`src/rtl/vcore_disp_sched_if.sv`:
```
// ---------------------------------------------------------------------------
// vcore_disp_sched_if
//
// Handshake bundle between the dispatch pipeline register, the issue
// scheduler and the two vector back-ends (VALU, VLSU).
//
// Signals:
//   disp_valid_in   dispatch record valid
//   disp_ready_out  record consumed this cycle
//   disp_is_ls      1 = load/store class, 0 = arithmetic
//   disp_vsrc0_*    vector source 0 valid / id
//   disp_vsrc1_*    vector source 1 valid / id
//   disp_vdst_*     vector destination valid / id
//   alu_issue_*     issue handshake towards the VALU
//   lsu_issue_*     issue handshake towards the VLSU
//
// Modports:
//   master  the surroundings: pipeline register plus back-end ready lines
//   slave   the scheduler itself
// ---------------------------------------------------------------------------
interface vcore_disp_sched_if #(
    parameter int VRF_ID_W = 5
);
    logic                disp_valid_in;
    logic                disp_ready_out;
    logic                disp_is_ls;
    logic                disp_vsrc0_vld;
    logic [VRF_ID_W-1:0] disp_vsrc0_id;
    logic                disp_vsrc1_vld;
    logic [VRF_ID_W-1:0] disp_vsrc1_id;
    logic                disp_vdst_vld;
    logic [VRF_ID_W-1:0] disp_vdst_id;
    logic                alu_issue_valid;
    logic                alu_issue_ready;
    logic                lsu_issue_valid;
    logic                lsu_issue_ready;

    modport master (
        output disp_valid_in, disp_is_ls,
        output disp_vsrc0_vld, disp_vsrc0_id,
        output disp_vsrc1_vld, disp_vsrc1_id,
        output disp_vdst_vld, disp_vdst_id,
        output alu_issue_ready, lsu_issue_ready,
        input  disp_ready_out, alu_issue_valid, lsu_issue_valid
    );

    modport slave (
        input  disp_valid_in, disp_is_ls,
        input  disp_vsrc0_vld, disp_vsrc0_id,
        input  disp_vsrc1_vld, disp_vsrc1_id,
        input  disp_vdst_vld, disp_vdst_id,
        input  alu_issue_ready, lsu_issue_ready,
        output disp_ready_out, alu_issue_valid, lsu_issue_valid
    );
endinterface

```
`src/rtl/vcore_disp_sched.sv`:
```
// ---------------------------------------------------------------------------
// vcore_disp_sched
//
// Issue scheduler between the dispatch pipeline register and the VALU/VLSU
// back-ends. Tracks pending vector register writes in a busy scoreboard,
// keeps one credit counter per back-end, and only lets a record through when
// it is hazard-free and its back-end has a credit. A fence request drains
// the machine and answers with a one-cycle fence_ack.
//
// Ports:
//   clk, rst     clock, synchronous active-high reset
//   disp         handshake bundle (slave side), see vcore_disp_sched_if
//   alu_done     VALU retired one instruction (credit return)
//   lsu_done     VLSU retired one instruction (credit return)
//   wb_vld/wb_id vector writeback, clears the scoreboard bit of wb_id
//   fence_req    level request to drain
//   fence_ack    one-cycle pulse once the machine is empty
//   idle         scoreboard empty and all credits home
//   err          sticky protocol error
// ---------------------------------------------------------------------------
module vcore_disp_sched #(
    parameter int VRF_ID_W    = 5,
    parameter int ALU_CREDITS = 4,
    parameter int LSU_CREDITS = 2
) (
    input  logic                clk,
    input  logic                rst,
    vcore_disp_sched_if.slave   disp,
    input  logic                alu_done,
    input  logic                lsu_done,
    input  logic                wb_vld,
    input  logic [VRF_ID_W-1:0] wb_id,
    input  logic                fence_req,
    output logic                fence_ack,
    output logic                idle,
    output logic                err
);

    localparam int NUM_REGS = 1 << VRF_ID_W;
    localparam int ALU_CW   = $clog2(ALU_CREDITS + 1);
    localparam int LSU_CW   = $clog2(LSU_CREDITS + 1);
    localparam logic [ALU_CW-1:0] ALU_MAX = ALU_CW'(ALU_CREDITS);
    localparam logic [LSU_CW-1:0] LSU_MAX = LSU_CW'(LSU_CREDITS);

    typedef enum logic [1:0] {
        RUN   = 2'd0,
        DRAIN = 2'd1,
        ACK   = 2'd2
    } state_t;

    state_t              state_q, state_d;
    logic [NUM_REGS-1:0] sb, sb_d;
    logic [ALU_CW-1:0]   alu_cnt, alu_cnt_d;
    logic [LSU_CW-1:0]   lsu_cnt, lsu_cnt_d;
    logic                err_q, err_d;

    logic hz, cr_ok, go;
    logic alu_fire, lsu_fire, any_fire;
    logic alu_inc, lsu_inc;
    logic fence_ack_c;

    // Hazard and credit gating. The scoreboard is read as registered, so a
    // writeback only unblocks a record on the cycle after it is seen. A
    // fence request in RUN wins over a pending issue in the same cycle, and
    // reset holds every issue output low.
    always_comb begin
        hz = (disp.disp_vsrc0_vld & sb[disp.disp_vsrc0_id])
           | (disp.disp_vsrc1_vld & sb[disp.disp_vsrc1_id])
           | (disp.disp_vdst_vld  & sb[disp.disp_vdst_id]);
        cr_ok = disp.disp_is_ls ? (lsu_cnt != '0) : (alu_cnt != '0);
        go = disp.disp_valid_in & (state_q == RUN) & ~fence_req & ~rst
           & ~hz & cr_ok;
    end

    assign disp.alu_issue_valid = go & ~disp.disp_is_ls;
    assign disp.lsu_issue_valid = go &  disp.disp_is_ls;
    assign alu_fire             = disp.alu_issue_valid & disp.alu_issue_ready;
    assign lsu_fire             = disp.lsu_issue_valid & disp.lsu_issue_ready;
    assign any_fire             = alu_fire | lsu_fire;
    assign disp.disp_ready_out  = any_fire;

    assign idle = (sb == '0) & (alu_cnt == ALU_MAX) & (lsu_cnt == LSU_MAX);
    assign err  = err_q;

    // Scoreboard and credit next-state. The writeback clear is applied
    // before the issue set; the two can only meet on the same id when the
    // writeback was spurious, in which case the new write must stay
    // tracked. A credit return while the counter is already full has no
    // instruction to belong to, so it is dropped and flagged instead of
    // wrapping the counter.
    always_comb begin
        sb_d = sb;
        if (wb_vld) begin
            sb_d[wb_id] = 1'b0;
        end
        if (any_fire && disp.disp_vdst_vld) begin
            sb_d[disp.disp_vdst_id] = 1'b1;
        end

        alu_inc   = alu_done & (alu_cnt != ALU_MAX);
        lsu_inc   = lsu_done & (lsu_cnt != LSU_MAX);
        alu_cnt_d = alu_cnt + ALU_CW'(alu_inc) - ALU_CW'(alu_fire);
        lsu_cnt_d = lsu_cnt + LSU_CW'(lsu_inc) - LSU_CW'(lsu_fire);

        err_d = err_q
              | (wb_vld & ~sb[wb_id])
              | (alu_done & (alu_cnt == ALU_MAX))
              | (lsu_done & (lsu_cnt == LSU_MAX));
    end

    // Fence sequencing: RUN -> DRAIN on request, DRAIN waits for the
    // machine to empty, ACK pulses fence_ack once and returns to RUN. A
    // request still held in RUN simply starts another drain.
    always_comb begin
        state_d     = state_q;
        fence_ack_c = 1'b0;
        unique case (state_q)
            RUN: begin
                if (fence_req) begin
                    state_d = DRAIN;
                end
            end
            DRAIN: begin
                if (idle) begin
                    state_d = ACK;
                end
            end
            ACK: begin
                fence_ack_c = 1'b1;
                state_d     = RUN;
            end
            default: begin
                state_d = RUN;
            end
        endcase
    end

    assign fence_ack = fence_ack_c & ~rst;

    // State register. Reset drops all in-flight tracking outright and
    // returns every credit home without passing through ACK.
    always_ff @(posedge clk) begin
        if (rst) begin
            state_q <= RUN;
            sb      <= '0;
            alu_cnt <= ALU_MAX;
            lsu_cnt <= LSU_MAX;
            err_q   <= 1'b0;
        end else begin
            state_q <= state_d;
            sb      <= sb_d;
            alu_cnt <= alu_cnt_d;
            lsu_cnt <= lsu_cnt_d;
            err_q   <= err_d;
        end
    end

endmodule

```
`src/flat_wrapper.sv`:
```
// flat-port wrapper written by rule: the top's interface ports become plain ports
module vcore_disp_sched_flat 
#(
    parameter int VRF_ID_W    = 5,
    parameter int ALU_CREDITS = 4,
    parameter int LSU_CREDITS = 2
)
  (clk, rst, alu_done, lsu_done, wb_vld, wb_id, fence_req, fence_ack, idle, err, disp_disp_valid_in, disp_disp_is_ls, disp_disp_vsrc0_vld, disp_disp_vsrc0_id, disp_disp_vsrc1_vld, disp_disp_vsrc1_id, disp_disp_vdst_vld, disp_disp_vdst_id, disp_alu_issue_ready, disp_lsu_issue_ready, disp_disp_ready_out, disp_alu_issue_valid, disp_lsu_issue_valid);
  vcore_disp_sched_if #(.VRF_ID_W(VRF_ID_W)) disp_i ();
  input  logic clk;
  input  logic rst;
  input  logic alu_done;
  input  logic lsu_done;
  input  logic wb_vld;
  input  logic [VRF_ID_W-1:0] wb_id;
  input  logic fence_req;
  output logic fence_ack;
  output logic idle;
  output logic err;
  input wire logic [$bits(disp_i.disp_valid_in)-1:0] disp_disp_valid_in;
  input wire logic [$bits(disp_i.disp_is_ls)-1:0] disp_disp_is_ls;
  input wire logic [$bits(disp_i.disp_vsrc0_vld)-1:0] disp_disp_vsrc0_vld;
  input wire logic [$bits(disp_i.disp_vsrc0_id)-1:0] disp_disp_vsrc0_id;
  input wire logic [$bits(disp_i.disp_vsrc1_vld)-1:0] disp_disp_vsrc1_vld;
  input wire logic [$bits(disp_i.disp_vsrc1_id)-1:0] disp_disp_vsrc1_id;
  input wire logic [$bits(disp_i.disp_vdst_vld)-1:0] disp_disp_vdst_vld;
  input wire logic [$bits(disp_i.disp_vdst_id)-1:0] disp_disp_vdst_id;
  input wire logic [$bits(disp_i.alu_issue_ready)-1:0] disp_alu_issue_ready;
  input wire logic [$bits(disp_i.lsu_issue_ready)-1:0] disp_lsu_issue_ready;
  output wire logic [$bits(disp_i.disp_ready_out)-1:0] disp_disp_ready_out;
  output wire logic [$bits(disp_i.alu_issue_valid)-1:0] disp_alu_issue_valid;
  output wire logic [$bits(disp_i.lsu_issue_valid)-1:0] disp_lsu_issue_valid;
  assign disp_i.disp_valid_in = disp_disp_valid_in;
  assign disp_i.disp_is_ls = disp_disp_is_ls;
  assign disp_i.disp_vsrc0_vld = disp_disp_vsrc0_vld;
  assign disp_i.disp_vsrc0_id = disp_disp_vsrc0_id;
  assign disp_i.disp_vsrc1_vld = disp_disp_vsrc1_vld;
  assign disp_i.disp_vsrc1_id = disp_disp_vsrc1_id;
  assign disp_i.disp_vdst_vld = disp_disp_vdst_vld;
  assign disp_i.disp_vdst_id = disp_disp_vdst_id;
  assign disp_i.alu_issue_ready = disp_alu_issue_ready;
  assign disp_i.lsu_issue_ready = disp_lsu_issue_ready;
  assign disp_disp_ready_out = disp_i.disp_ready_out;
  assign disp_alu_issue_valid = disp_i.alu_issue_valid;
  assign disp_lsu_issue_valid = disp_i.lsu_issue_valid;
  vcore_disp_sched #(.VRF_ID_W(VRF_ID_W), .ALU_CREDITS(ALU_CREDITS), .LSU_CREDITS(LSU_CREDITS)) u_core (.clk(clk), .rst(rst), .disp(disp_i), .alu_done(alu_done), .lsu_done(lsu_done), .wb_vld(wb_vld), .wb_id(wb_id), .fence_req(fence_req), .fence_ack(fence_ack), .idle(idle), .err(err));
endmodule
```
`config.mk`:
```
export PLATFORM = ihp-sg13g2
export DESIGN_NAME = vcore_disp_sched_flat
export DESIGN_NICKNAME = d
export VERILOG_FILES = /design/src/rtl/vcore_disp_sched_if.sv /design/src/rtl/vcore_disp_sched.sv /design/src/flat_wrapper.sv
export SDC_FILE = /design/constraint.sdc
export NUM_CORES = 1
export LEC_CHECK = 0
export BUFFER_PORTS_ARGS = -buffer_cell sg13g2_buf_2
export CORE_UTILIZATION = 35
export DETAILED_ROUTE_END_ITERATION = 10
export GPL_TIMING_DRIVEN = 1
export PLACE_DENSITY = 0.54
export SYNTH_ARGS = -nofsm -noshare
export SYNTH_HDL_FRONTEND = slang
export SYNTH_SLANG_ARGS = --single-unit
```
`constraint.sdc`:
```
create_clock -name clk -period 4.5 [get_ports clk]
set_input_delay 0.675 -clock clk [delete_from_list [all_inputs] [get_ports clk]]
set_output_delay 0.675 -clock clk [all_outputs]
set_load 0.05 [all_outputs]
```
==> results.sh <==
export IMPL_worstPathRequired_ns=3.83
export IMPL_ctsResizeCount=0
export IMPL_htreeDepth=3
export IMPL_finalSetupViolCount=0
export IMPL_irDropWorstVdd_uv=959
export IMPL_grt_max_degree=9
export IMPL_clk_path_buf_depth=2
export IMPL_swShare=0.212
export IMPL_finalSetupTns_ns=0
export IMPL_gp_congestion=0.470
export IMPL_drc=0
export IMPL_startpoint="disp_disp_vsrc1_id[2]"
export IMPL_drive_above_1_share=0.132
export IMPL_p_per_area_nw_per_um2=120
export IMPL_row_count=35
export IMPL_drt_iter0_drc=177
export IMPL_grt_pass1_vias=3171
export IMPL_hold_ws_ns=0.271
export IMPL_clk_pin_slew_ns=0.04
export IMPL_cp_arrival_ns=2.14
export IMPL_finalCriticalPeriod_ns=2.82
export IMPL_via_count=3131
export IMPL_worstMarginPinSlew_ns=0.605
export IMPL_initial_utilization=0.359
export IMPL_reg2reg_from="u_core.sb[17]$_SDFF_PP0_"
export IMPL_synth_area_per_cell_sq_um=16.6
export IMPL_root_buffer="buf_4"
export IMPL_routed_wl_um=14700
export IMPL_reg2reg_slack_ns=2.26
export IMPL_fanout_violations=0
export IMPL_switchingPower_uw=169
export IMPL_io_buffers=38
export IMPL_startpoint_type="input port"
export IMPL_synth_area_sq_um=6380
export IMPL_syn_inst=384
export IMPL_ant_nets=0
export IMPL_die_h_um=170
export IMPL_min_path_type="flip-flop to flip-flop"
export IMPL_antenna_found_initial=0
export IMPL_cts_sink_count=40
export IMPL_antenna_cells=0
export IMPL_die_w_um=170
export IMPL_synth_warnings=1
export IMPL_grtUsageTotal=0.0702
export IMPL_seq_area_frac_synth=0.307
export IMPL_period_share=0.626
export IMPL_numCtsBuffers=9
export IMPL_clock_skew_ns=0.0103
export IMPL_power_frac_clock=0.202
export IMPL_vias_per_cell=6.99
export IMPL_synth_distinct_cells=36
export IMPL_slew_violations=0
export IMPL_clk_latency_ns=0.23
export IMPL_fin_ws_ns=1.68
export IMPL_ys_flop_type="dfrbpq_1"
export IMPL_nets=483
export IMPL_fillers=1158
export IMPL_place_ws_ns=1.65
export IMPL_combPwrFrac=0.172
export IMPL_rsz0062_at_grt="false"
export IMPL_dp_hpwl_um=11100
export IMPL_p_leak_nw=715
export IMPL_cts_tree="built"
export IMPL_taps=0
export IMPL_synth_seq_cells=40
export IMPL_hold_viol=0
export IMPL_pwr_share_seq=0.625
export IMPL_slew_headroom=0.759
export IMPL_postCtsSetupBuffers=0
export IMPL_outcome="completed"
export IMPL_intPower_uw=627
export IMPL_drt_pass1_iter_count=4
export IMPL_cts_hold_buf=0
export IMPL_worstHoldStart="u_core.state_q[1]$_SDFFE_PP0P_"
export IMPL_worstSetupEndpointType="output pin"
export IMPL_critical_path_max_fanout=8
export IMPL_drv_cap=0
export IMPL_path_class="input port to output pin"
export IMPL_pin_count=39
export IMPL_core_area_sq_um=17800
export IMPL_max_freq_mhz=355
export IMPL_grt_pass1_wl_um=22500
export IMPL_grt_ovfl_total=0
export IMPL_synthToLayoutAreaGrowth_pct=4.18
export IMPL_die_area_sq_um=28900
export IMPL_routedWlPerCell_um=32.8
## per-stage QoR
stage                util  power, mW  std cells  cell area, sq um
floorplan               -      0.618        423              6670
global placement    0.367      0.640        439              6520
detailed placement  0.367      0.641        439              6520
CTS                 0.374      0.799        448              6650
global route        0.374      0.825        448              6650
finish              0.374      0.796        448              6650
## path summary, 6_finish.rpt
path,end,cells past startpoint
min reg2reg,u_core.state_q[0]$_SDFFE_PP0P_,1
max reg2reg,u_core.sb[13]$_SDFF_PP0_,7
max,disp_disp_ready_out,7
min,u_core.state_q[0]$_SDFFE_PP0P_,1
## worst max-delay path: stages
cell    delay [ns]
buf_2         0.18
mux4_1        0.27
mux4_1        0.20
mux2_1        0.13
a21o_1        0.22
nor4_2        0.24
buf_2         0.22
## cell families after synthesis
family                    Yosys count  synth area share
AOI/OAI and AO/OA                  87             0.129
muxes                              49             0.222
other                               1           0.00114
and+or+nand+nor                   157             0.234
buffers and inverters              48             0.103
DFF                                40             0.307
xor gates and xnor gates            2           0.00455
## placed cells by master, fill, tap and decap left out, types with 5 or more instances in the layout
cell      Yosys  layout
a21oi_1       6       6
mux4_1       26      26
mux2_1       19      19
nor4_1       14      14
nand3_1      19      19
buf_2         2      38
nor2_1       10      10
buf_1        15      14
nand4_1      10      10
a22oi_1       7       7
o21ai_1      70      70
dfrbpq_1     40      40
nor3_1       12      12
nand2b_1     13      13
nand3b_1      5       5
nor2b_1      44      44
tiehi         1      40
inv_1        11      11
nand2_1      16      16
buf_4        10       9
## cells in the mapped netlist (4+ instances only)
master / n / share of area
mux2_1: 19 / 0.054
a22oi_1: 7 / 0.012
inv_1: 11 / 0.0094
and2_1: 4 / 0.0057
nor3_1: 12 / 0.017
nor2b_1: 44 / 0.063
dfrbpq_1: 40 / 0.31
nor2_1: 10 / 0.011
nand2_1: 16 / 0.018
nand4_1: 10 / 0.017
nand2b_1: 13 / 0.018
nand3_1: 19 / 0.027
mux4_1: 26 / 0.16
buf_8: 4 / 0.015
nor4_1: 14 / 0.024
o21ai_1: 70 / 0.099
mux2_2: 4 / 0.013
a21oi_1: 6 / 0.0085
buf_16: 5 / 0.036
nand3b_1: 5 / 0.0099
buf_4: 10 / 0.023
buf_1: 15 / 0.017
## per-layer routing
| layer | GRT usage | wire (um) | up-vias |
|---|---|---|---|
| Metal5 | 0 | 0 | - |
| Metal4 | 0 | 408 | 0 |
| Metal3 | 0.121 | 7030 | 81 |
| Metal2 | 0.164 | 7270 | 1494 |
| Metal1 | - | - | 1556 |
## power by group through the flow
stage / clock (mW) / sequential, mW / combinational (mW)
after floorplan: 0 / 0.504 / 0.114
after global placement: 0 / 0.504 / 0.136
after detailed placement: 0 / 0.504 / 0.137
after CTS: 0.165 / 0.498 / 0.137
after global routing: 0.178 / 0.498 / 0.148
final: 0.161 / 0.498 / 0.137
## flip-flops by register name (all words and copies together), names as in the netlist
| name | count |
|---|---|
| u_core.alu_cnt | 3 |
| u_core.err | 1 |
| u_core.lsu_cnt | 2 |
| u_core.sb | 32 |
| u_core.state_q | 2 |
## final cells by class
type / instances / area (sq um) / share of cell area
Multi-Input combinational cell: 295 / 3760 / 0.565
Sequential cell: 40 / 1960 / 0.295
Inverter: 12 / 67.1 / 0.0101
Clock buffer: 9 / 131 / 0.0196
Tie cell: 40 / 290 / 0.0436
Timing Repair Buffer: 52 / 446 / 0.0671
No activity file was read; power rests on OpenSTA's default activity.
